**config.mk**
```make
export PLATFORM = asap7
export DESIGN_NAME = hazard_stall_controller
export DESIGN_NICKNAME = d
export VERILOG_FILES = /design/src/rtl/hazard_stall_controller.sv
export SDC_FILE = /design/constraint.sdc
export NUM_CORES = 1
export LEC_CHECK = 0
export ABC_AREA = 0
export BUFFER_PORTS_ARGS = -buffer_cell BUFx2_ASAP7_75t_R
export CORE_MARGIN = 2.5
export CORE_UTILIZATION = 48
export CORNER = BC
export CTS_CLUSTER_SIZE = 40
export DETAILED_ROUTE_END_ITERATION = 16
export PLACE_DENSITY_LB_ADDON = 0.2
export SYNTH_ARGS = -nofsm -noshare
export SYNTH_HDL_FRONTEND = slang
export SYNTH_SLANG_ARGS = --single-unit
```
**constraint.sdc**
```tcl
# times in ps, capacitances in fF
create_clock -name clk -period 150 [get_ports clk]
set_input_delay 30 -clock clk [delete_from_list [all_inputs] [get_ports clk]]
set_output_delay 30 -clock clk [all_outputs]
set_load 3 [all_outputs]
```
**src/rtl/hazard_stall_controller.sv**
```systemverilog
// Pipeline hazard/stall controller: load-use bubbles, taken-branch flushes, data-memory wait freeze.
// Optional macro HAZARD_STALL_COUNT_EN adds the StallCount output (cycles with PCWrite low).
module hazard_stall_controller_chk (
  input logic       clk,
  input logic       reset,
  input logic       PCWrite,
  input logic       ID_EX_Bubble,
  input logic       ID_EX_Flush,
  input logic       EX_MEM_Hold,
  input logic [1:0] State
);

  a_bubble_vs_flush: assert property (@(posedge clk) disable iff (!reset)
    !(ID_EX_Bubble && ID_EX_Flush));

  a_pc_vs_hold: assert property (@(posedge clk) disable iff (!reset)
    !(PCWrite && EX_MEM_Hold));

  a_state_legal: assert property (@(posedge clk) disable iff (!reset)
    State != 2'b10);

endmodule

module hazard_stall_controller #(
  parameter int unsigned LOAD_STALL_CYCLES = 1,
  parameter int unsigned MAX_MEM_WAIT      = 15
) (
  input  logic       clk,
  input  logic       reset,
  input  logic [4:0] ID_Rs,
  input  logic [4:0] ID_Rt,
  input  logic       ID_UsesRt,
  input  logic       ID_EX_MemRead,
  input  logic [4:0] ID_EX_Rt,
  input  logic       EX_BranchTaken,
  input  logic       MEM_Req,
  input  logic       MEM_Ready,
  output logic       PCWrite,
  output logic       IF_ID_Write,
  output logic       ID_EX_Bubble,
  output logic       IF_ID_Flush,
  output logic       ID_EX_Flush,
  output logic       EX_MEM_Hold,
  output logic       MemTimeout,
  output logic [1:0] State
`ifdef HAZARD_STALL_COUNT_EN
  ,
  output logic [15:0] StallCount
`endif
);

  typedef enum logic [1:0] {
    ST_RUN        = 2'b00,
    ST_LOAD_STALL = 2'b01,
    ST_UNUSED     = 2'b10,
    ST_MEM_WAIT   = 2'b11
  } state_e;

  localparam logic [1:0] STALL_INIT = 2'(LOAD_STALL_CYCLES - 1);
  localparam logic [7:0] WAIT_LIMIT = 8'(MAX_MEM_WAIT);

  state_e     state_q, state_d;
  logic [1:0] rem_q, rem_d;
  logic       ret_ls_q, ret_ls_d;
  logic [7:0] wait_q, wait_d;
  logic       timeout_q, timeout_d;

  logic       lu_s;
  logic       ms_s;
  logic [7:0] wait_inc_s;
  logic       pcw_s;
  logic       ifw_s;
  logic       bubble_s;
  logic       if_flush_s;
  logic       ex_flush_s;
  logic       hold_s;

  assign lu_s = ID_EX_MemRead && (ID_EX_Rt != 5'd0) &&
                ((ID_EX_Rt == ID_Rs) || (ID_UsesRt && (ID_EX_Rt == ID_Rt)));
  assign ms_s = MEM_Req && !MEM_Ready;
  assign wait_inc_s = (wait_q == 8'hFF) ? 8'hFF : (wait_q + 8'd1);

  // Next-state and stage-control decode; memory stall outranks everything.
  always_comb begin
    state_d    = state_q;
    rem_d      = rem_q;
    ret_ls_d   = ret_ls_q;
    wait_d     = wait_q;
    timeout_d  = timeout_q;
    pcw_s      = 1'b0;
    ifw_s      = 1'b0;
    bubble_s   = 1'b0;
    if_flush_s = 1'b0;
    ex_flush_s = 1'b0;
    hold_s     = 1'b0;
    case (state_q)
      ST_RUN: begin
        if (ms_s) begin
          hold_s   = 1'b1;
          state_d  = ST_MEM_WAIT;
          ret_ls_d = 1'b0;
          wait_d   = 8'd0;
        end else if (EX_BranchTaken) begin
          pcw_s      = 1'b1;
          ifw_s      = 1'b1;
          if_flush_s = 1'b1;
          ex_flush_s = 1'b1;
        end else if (lu_s) begin
          bubble_s = 1'b1;
          if (STALL_INIT != 2'd0) begin
            state_d = ST_LOAD_STALL;
            rem_d   = STALL_INIT;
          end else begin
            state_d = ST_RUN;
          end
        end else begin
          pcw_s = 1'b1;
          ifw_s = 1'b1;
        end
      end
      ST_LOAD_STALL: begin
        if (ms_s) begin
          hold_s   = 1'b1;
          state_d  = ST_MEM_WAIT;
          ret_ls_d = 1'b1;
          wait_d   = 8'd0;
        end else begin
          bubble_s = 1'b1;
          rem_d    = rem_q - 2'd1;
          if (rem_q <= 2'd1) begin
            state_d = ST_RUN;
          end else begin
            state_d = ST_LOAD_STALL;
          end
        end
      end
      ST_MEM_WAIT: begin
        // Only MEM_Ready releases the freeze, even after a timeout.
        if (MEM_Ready) begin
          pcw_s   = 1'b1;
          ifw_s   = 1'b1;
          wait_d  = 8'd0;
          if (ret_ls_q) begin
            state_d = ST_LOAD_STALL;
          end else begin
            state_d = ST_RUN;
          end
        end else begin
          hold_s = 1'b1;
          wait_d = wait_inc_s;
          if (wait_inc_s == WAIT_LIMIT) begin
            timeout_d = 1'b1;
          end else begin
            timeout_d = timeout_q;
          end
        end
      end
      default: begin
        state_d  = ST_RUN;
        rem_d    = 2'd0;
        ret_ls_d = 1'b0;
        wait_d   = 8'd0;
      end
    endcase
  end

  // State, counters and sticky timeout flag.
  always_ff @(posedge clk or negedge reset) begin
    if (!reset) begin
      state_q   <= ST_RUN;
      rem_q     <= 2'd0;
      ret_ls_q  <= 1'b0;
      wait_q    <= 8'd0;
      timeout_q <= 1'b0;
    end else begin
      state_q   <= state_d;
      rem_q     <= rem_d;
      ret_ls_q  <= ret_ls_d;
      wait_q    <= wait_d;
      timeout_q <= timeout_d;
    end
  end

  // Controls are decoded in-cycle; reset masks them asynchronously.
  assign PCWrite      = reset & pcw_s;
  assign IF_ID_Write  = reset & ifw_s;
  assign ID_EX_Bubble = reset & bubble_s;
  assign IF_ID_Flush  = reset & if_flush_s;
  assign ID_EX_Flush  = reset & ex_flush_s;
  assign EX_MEM_Hold  = reset & hold_s;
  assign MemTimeout   = timeout_q;
  assign State        = state_q;

`ifdef HAZARD_STALL_COUNT_EN
  logic [15:0] stall_cnt_q;

  // Saturating count of cycles in which the PC was held.
  always_ff @(posedge clk or negedge reset) begin
    if (!reset) begin
      stall_cnt_q <= 16'd0;
    end else if (!pcw_s && (stall_cnt_q != 16'hFFFF)) begin
      stall_cnt_q <= stall_cnt_q + 16'd1;
    end else begin
      stall_cnt_q <= stall_cnt_q;
    end
  end

  assign StallCount = stall_cnt_q;
`endif

  hazard_stall_controller_chk u_chk (
    .clk         (clk),
    .reset       (reset),
    .PCWrite     (PCWrite),
    .ID_EX_Bubble(ID_EX_Bubble),
    .ID_EX_Flush (ID_EX_Flush),
    .EX_MEM_Hold (EX_MEM_Hold),
    .State       (State)
  );

endmodule

```
Word level (Yosys, flattened, before mapping)
Cells that the tools add are included.

Register bits: 14. Output and inout bits: 9.

$add $sub $neg: 2. Order comparisons: 1. Equal/unequal tests: 13. Mux-type cells: 33. Bitwise operators: 7. Reductions and logical operators: 14.

Operator list (number): 8-bit two-way mux (3); 1-bit two-way mux (17); 8-bit case mux with 2 select lines (1); 2-bit two-way mux (6); 5-bit equality test (2); 3-bit AND reduction (3); 8-bit by 1-bit adder with 8-bit output (second input constant) (1); 8-bit by 4-bit equality test with 1-bit output (second input constant) (1); 8-bit equality test (second input constant) (1); 2-bit inequality test (second input constant) (4); 3-bit inequality test (second input constant) (2); 1-bit case mux with 2 select lines (3); 2-bit case mux with 3 select lines (1); 5-bit nonzero test (1); 1-bit AND (4); 1-bit logical AND (4); 2-bit case mux with 2 select lines (1); 2-bit OR reduction (2); 1-bit NOT (3); 1-bit case mux with 3 select lines (1); 2-bit by 1-bit equality test with 1-bit output (second input constant) (1); 2-bit equality test (second input constant) (1); 2-bit by 1-bit less-or-equal comparator with 1-bit output (second input constant) (1); 2-bit zero test (1); 5 further kinds (5).

Longest topological paths before layout
Depth in word-level cells: 9. Gate-level depth with buffers: 6. Gate-level depth less buffers: 4.

Least setup slack after synthesis
OpenSTA, ideal clock, no wires.

Kind: register to output. Start: register state_q[1], in the netlist State[1]. End: output PCWrite. Data arrival time: 143.6 ps. Slack: -23.6 ps. Cell stages (with the launch flop): 7. Buffers on the path: 2. Cells stage by stage: DFFASRHQNx1 > BUFx3 > INVx2 > AO211x2 > OA21x2 > OAI21x1 > BUFx2.

Longest elaborated chain between the ends: 3.

Ends and longest elaborated chain: from (decl) (RTL line 62) `state_e state_q, state_d;`; from (signal assigned) (RTL line 176) `state_q <= state_d;`; 2-bit equality test or 2-bit zero test (tied branches); 1-bit case mux with 2 select lines *; 1-bit AND *; to (decl) (RTL line 38) `output logic PCWrite,`.

Every way passes the cells marked *; elsewhere a longest branch is shown, timed or not.

Worst setup path after layout
Start: register state_q[1], in the netlist State[1]. End: output ID_EX_Bubble.

Longest elaborated chain between the ends: 3.

Ends and longest elaborated chain: 2-bit by 1-bit equality test with 1-bit output or 2-bit zero test (tied branches) (RTL line 96) `case (state_q)`; 1-bit case mux with 2 select lines * (RTL line 96); 1-bit AND * (RTL line 187) `assign ID_EX_Bubble = reset & bubble_s;`; to (decl) (RTL line 40) `output logic ID_EX_Bubble,`.

Marks and branches as above.

==> metrics.log <==
INFO  metric final.setup.worst_slack = -44.25 ps
INFO  metric final_min_period_over_clock_period = 129.5%
INFO  metric synth-adder-area-share = 0%
INFO  metric m3_wirelength = 206 µm
INFO  metric grt_util_overall = under 10%
INFO  metric criticalPathCategory = flop to primary output
INFO  metric synth.ff_latch_count = 14
INFO  metric leakage = ~15 nW
INFO  metric yosys.area_share.xor_xnor = 11.44%
INFO  metric status = complete, but fails checks
INFO  metric detail_route.iter0.violations = 19
INFO  metric drc_errors = 0
INFO  metric layout-area-overhead-vs-synth = 52.45%
INFO  metric routed_wl = between 300 and 400 µm
INFO  metric rsz0062_at_grt = true
INFO  metric floorplan.core_area = between 30 and 40 µm²
INFO  metric antenna_left = 0
INFO  metric number_of_instances_in_the_synthesized_netlist = 116
INFO  metric post_drt_via_cell_ratio = 5.777
INFO  metric timing.critical_path.cells = BUFx6f, OA21x2, AND3x1, AO32x1, BUFx3
INFO  metric clkTransAtPathRegs = around 18 ps
INFO  metric post_route_m2_wirelength = ~110 µm
INFO  metric routed-via-count = around 1300
INFO  metric power.switching_fraction = a little over a third
INFO  metric final_estimated_routing_congestion_in_global_placement = approximately 0.5
INFO  metric achievable-frequency = approximately 5.1 GHz
INFO  metric synth.top_cells.by_area = DFFASRHQNx1_ASAP7_75t_R, XNOR2x2_ASAP7_75t_R, AO21x1_ASAP7_75t_R
INFO  metric ioPinCount = 31
INFO  metric post_synth_instance_area = approximately 15 µm²
INFO  metric drive_gt1_share = between 50% and 60%
INFO  metric port_buffers = 30
INFO  metric clockRootBuffer = BUFx2_ASAP7_75t_R
INFO  metric cp_data_arrival_time = approximately 160 ps
INFO  metric seq_power_share = 29.8%
INFO  metric die_y = between 10 and 15 µm
INFO  metric m4RoutedLength = about 43 µm
INFO  metric layout.cell_area.non_filler = roughly 24 µm²
INFO  metric cts_buffers = 3
INFO  metric worstMarginPinSlew = 34.80 ps
INFO  metric antenna_cells_inserted = 0
INFO  metric period_needed = between 150 and 200 ps
INFO  metric first_pass_iters = 3
INFO  metric required = ~120 ps
INFO  metric reg2reg_from = State[0]
INFO  metric synth.yosys.warnings = 1
INFO  metric worstHoldPathType = primary input to async pin
INFO  metric tritoncts = built
INFO  metric netSwitchingPower = 151.6 µW
INFO  metric grt_pass1_vias = between 1000 and 1500
INFO  metric numClockSinks = 14
INFO  metric pin_count_of_the_biggest_net_entering_global_routing = 11
INFO  metric setup_viol = 19
INFO  metric crit_path_largest_cell_delay = 44 ps
INFO  metric share_comb_of_total_power = a little over half
INFO  metric die_w = roughly 11 µm
INFO  metric avgSynthCellArea = approximately 0.13 µm²
INFO  metric clockBufferDepth = 2
INFO  metric grt_overflow = 0
INFO  metric clk_latency = approximately 31 ps
INFO  metric synth_seq_area_share = between 30% and 40%
INFO  metric timing.rr.end = wait_q[6]
INFO  metric place_hpwl = between 300 and 400 µm
INFO  metric synth.distinct_cells = 29
INFO  metric filler_cell_count = between 150 and 200
INFO  metric initial_core_util = between 50% and 60%
INFO  metric timing.hold.ws = just over 10 ps
INFO  metric rows = 20
INFO  metric detailed_place.area = between 20 and 25 µm²
INFO  metric power.density_cell_area = between 15000 and 20000 nW/µm²
INFO  metric fin_worst_skew = between 2 and 2.5 ps
INFO  metric reg2reg_slack = -15 ps
INFO  metric synth_top_cell_by_area = DFFASRHQNx1_ASAP7_75t_R
INFO  metric wire_per_inst = between 1.5 and 2 µm
INFO  metric main_combinational_cell_family_by_area_after_synthesis = compound AO/OA/AOI/OAI gates
INFO  metric timing.slew.headroom = 89.12%
INFO  metric worst_r2r_path_depth = 6
INFO  metric htree_levels = 1
INFO  metric report.final.slew_viol_count = 0
INFO  metric ff_latch_area = between 5 and 6 µm²
INFO  metric die-area = between 100 and 150 µm²
INFO  metric multi_input_logic_area = a little over 9 µm²
INFO  metric violated_checks = setup timing
INFO  metric cell_internal_pwr = about 270 µW
INFO  metric wire_length_of_the_first_global_routing_pass = roughly 630 µm
INFO  metric synthSimpleGateAreaFrac = between 20 and 25%
INFO  metric crit_path_end_kind = primary output
INFO  metric crit_path_top_delay_cell = DFFASRHQNx1_ASAP7_75t_R
INFO  metric synth.top_cell.area_share = 34.40%
INFO  metric peakVddDrop = between 10000 and 15000 µV
INFO  metric finalNetCount = roughly 220
INFO  metric synth_compound_area_share = roughly 26%
INFO  metric clockPowerShare = between 10% and 20%
INFO  metric cp-start-kind = flop
INFO  metric drv_cap = 0
INFO  metric hold_violations = 0
INFO  metric timing.critical_path.fanout_max = 8
-- routing by layer --
layer  GRT usage [%]  part of all wire (%)  up-vias
M1                 -                     -      546
M6                 0                     0        0
M4             2.998                    11       23
M7                 0                     0        -
M2             6.871                    28      717
M3             9.228                    53       60
M5             2.310                   7.2        0
-- synth_stat cells --
master,n
DFFASRHQNx1_ASAP7_75t_R,14
INVx1_ASAP7_75t_R,12
XNOR2x2_ASAP7_75t_R,11
AO21x1_ASAP7_75t_R,9
NAND2x1_ASAP7_75t_R,8
AND2x2_ASAP7_75t_R,7
AO32x1_ASAP7_75t_R,6
OA21x2_ASAP7_75t_R,6
OAI21x1_ASAP7_75t_R,6
AOI21x1_ASAP7_75t_R,4
BUFx2_ASAP7_75t_R,4
NOR2x1_ASAP7_75t_R,4
OR4x1_ASAP7_75t_R,3
AND3x1_ASAP7_75t_R,2
BUFx3_ASAP7_75t_R,2
INVx2_ASAP7_75t_R,2
OR3x1_ASAP7_75t_R,2
OR3x2_ASAP7_75t_R,2
OR5x1_ASAP7_75t_R,2
AND4x1_ASAP7_75t_R,1
AND5x1_ASAP7_75t_R,1
AO211x2_ASAP7_75t_R,1
AO21x2_ASAP7_75t_R,1
AO22x1_ASAP7_75t_R,1
AO32x2_ASAP7_75t_R,1
OAI22x1_ASAP7_75t_R,1
OR2x2_ASAP7_75t_R,1
OR5x2_ASAP7_75t_R,1
TIEHIx1_ASAP7_75t_R,1
-- worst max path at each step --
stage	startpoint	to	slack, ps	cells after the start
6_report	State[1]	ID_EX_Bubble	-44	5
5_1_grt	State[0]	IF_ID_Write	-51	6
4_1_cts	State[0]	PCWrite	-43	6
3_5_place_dp	ID_EX_Rt[1]	ID_EX_Bubble	-27	6
3_3_place_gp	ID_EX_Rt[3]	ID_EX_Bubble	-26	6
2_1_floorplan	wait_q[1]	wait_q[3]	-21	4
-- timing repair --
action / 4_1_cts / 5_1_grt
pin swaps: 14 / 7
setup buffers: 5 / 3
hold buffers: 0 / 0
resized for setup: 24 / 8
setup endpoints to repair: 15 / 20
-- cell usage in the layout (no fill, tap or decap), types with 4 or more instances in the layout --
cell,netlist,layout
TIEHIx1_ASAP7_75t_R,1,14
NAND2x1_ASAP7_75t_R,8,7
BUFx6f_ASAP7_75t_R,0,12
DFFASRHQNx1_ASAP7_75t_R,14,14
AO32x1_ASAP7_75t_R,6,6
INVx1_ASAP7_75t_R,12,12
AO21x1_ASAP7_75t_R,9,9
BUFx3_ASAP7_75t_R,2,33
AND2x2_ASAP7_75t_R,7,6
XNOR2x2_ASAP7_75t_R,11,11
OAI21x1_ASAP7_75t_R,6,6
AOI21x1_ASAP7_75t_R,4,4
OA21x2_ASAP7_75t_R,6,6
BUFx2_ASAP7_75t_R,4,25
-- critical path, delay by kind of cell (launching register included) --
family | cells | cell delay, ps
buffers and inverters | 2 | 33
DFF | 1 | 44
AOI/OAI and AO/OA | 2 | 38
and+or+nand+nor | 1 | 17
-- cells by family after synthesis --
family | after synthesis
other cells | 1
simple gates | 34
flops | 14
buf+inv | 20
compound gates | 36
xor+xnor | 11
-- state kept, by name, summed over array words and instances (netlist names) --
| name | count |
|---|---|
| MemTimeout | 1 |
| ret_ls_q | 1 |
| wait_q | 8 |
| State | 2 |
| rem_q | 2 |
-- per-stage QoR --
step / TNS (ps) / instances / setup slack, ps / utilization (%) / power (mW)
4_1_cts: -366.1 / 232 / -43.20 / 76.35 / 0.4226
3_3_place_gp: -112.7 / 224 / -25.78 / 71.83 / 0.3222
2_1_floorplan: -113.3 / 129 / -21.09 / - / 0.2634
6_report: -392.2 / 233 / -44.25 / 77.55 / 0.4254
3_5_place_dp: -123.2 / 224 / -26.76 / 71.83 / 0.3248
5_1_grt: -483.4 / 233 / -50.87 / 77.55 / 0.4409
-- power by group through the flow --
stage / registers [mW] / clock network (mW) / logic (mW)
4_1_cts: 0.126 / 0.0706 / 0.226
5_1_grt: 0.128 / 0.0763 / 0.237
2_1_floorplan: 0.129 / 0 / 0.135
3_5_place_dp: 0.129 / 0 / 0.196
3_3_place_gp: 0.128 / 0 / 0.194
6_report: 0.127 / 0.0699 / 0.229
-- area by class of cell --
type	count	area share [%]
clock buffer	3	0.9299
sequential	14	22.57
multi-input combinational	81	39.43
tie	14	2.604
tap	40	4.960
inverter	14	2.976
timing repair buffer	67	26.53
(Power assumes the default switching activity.)
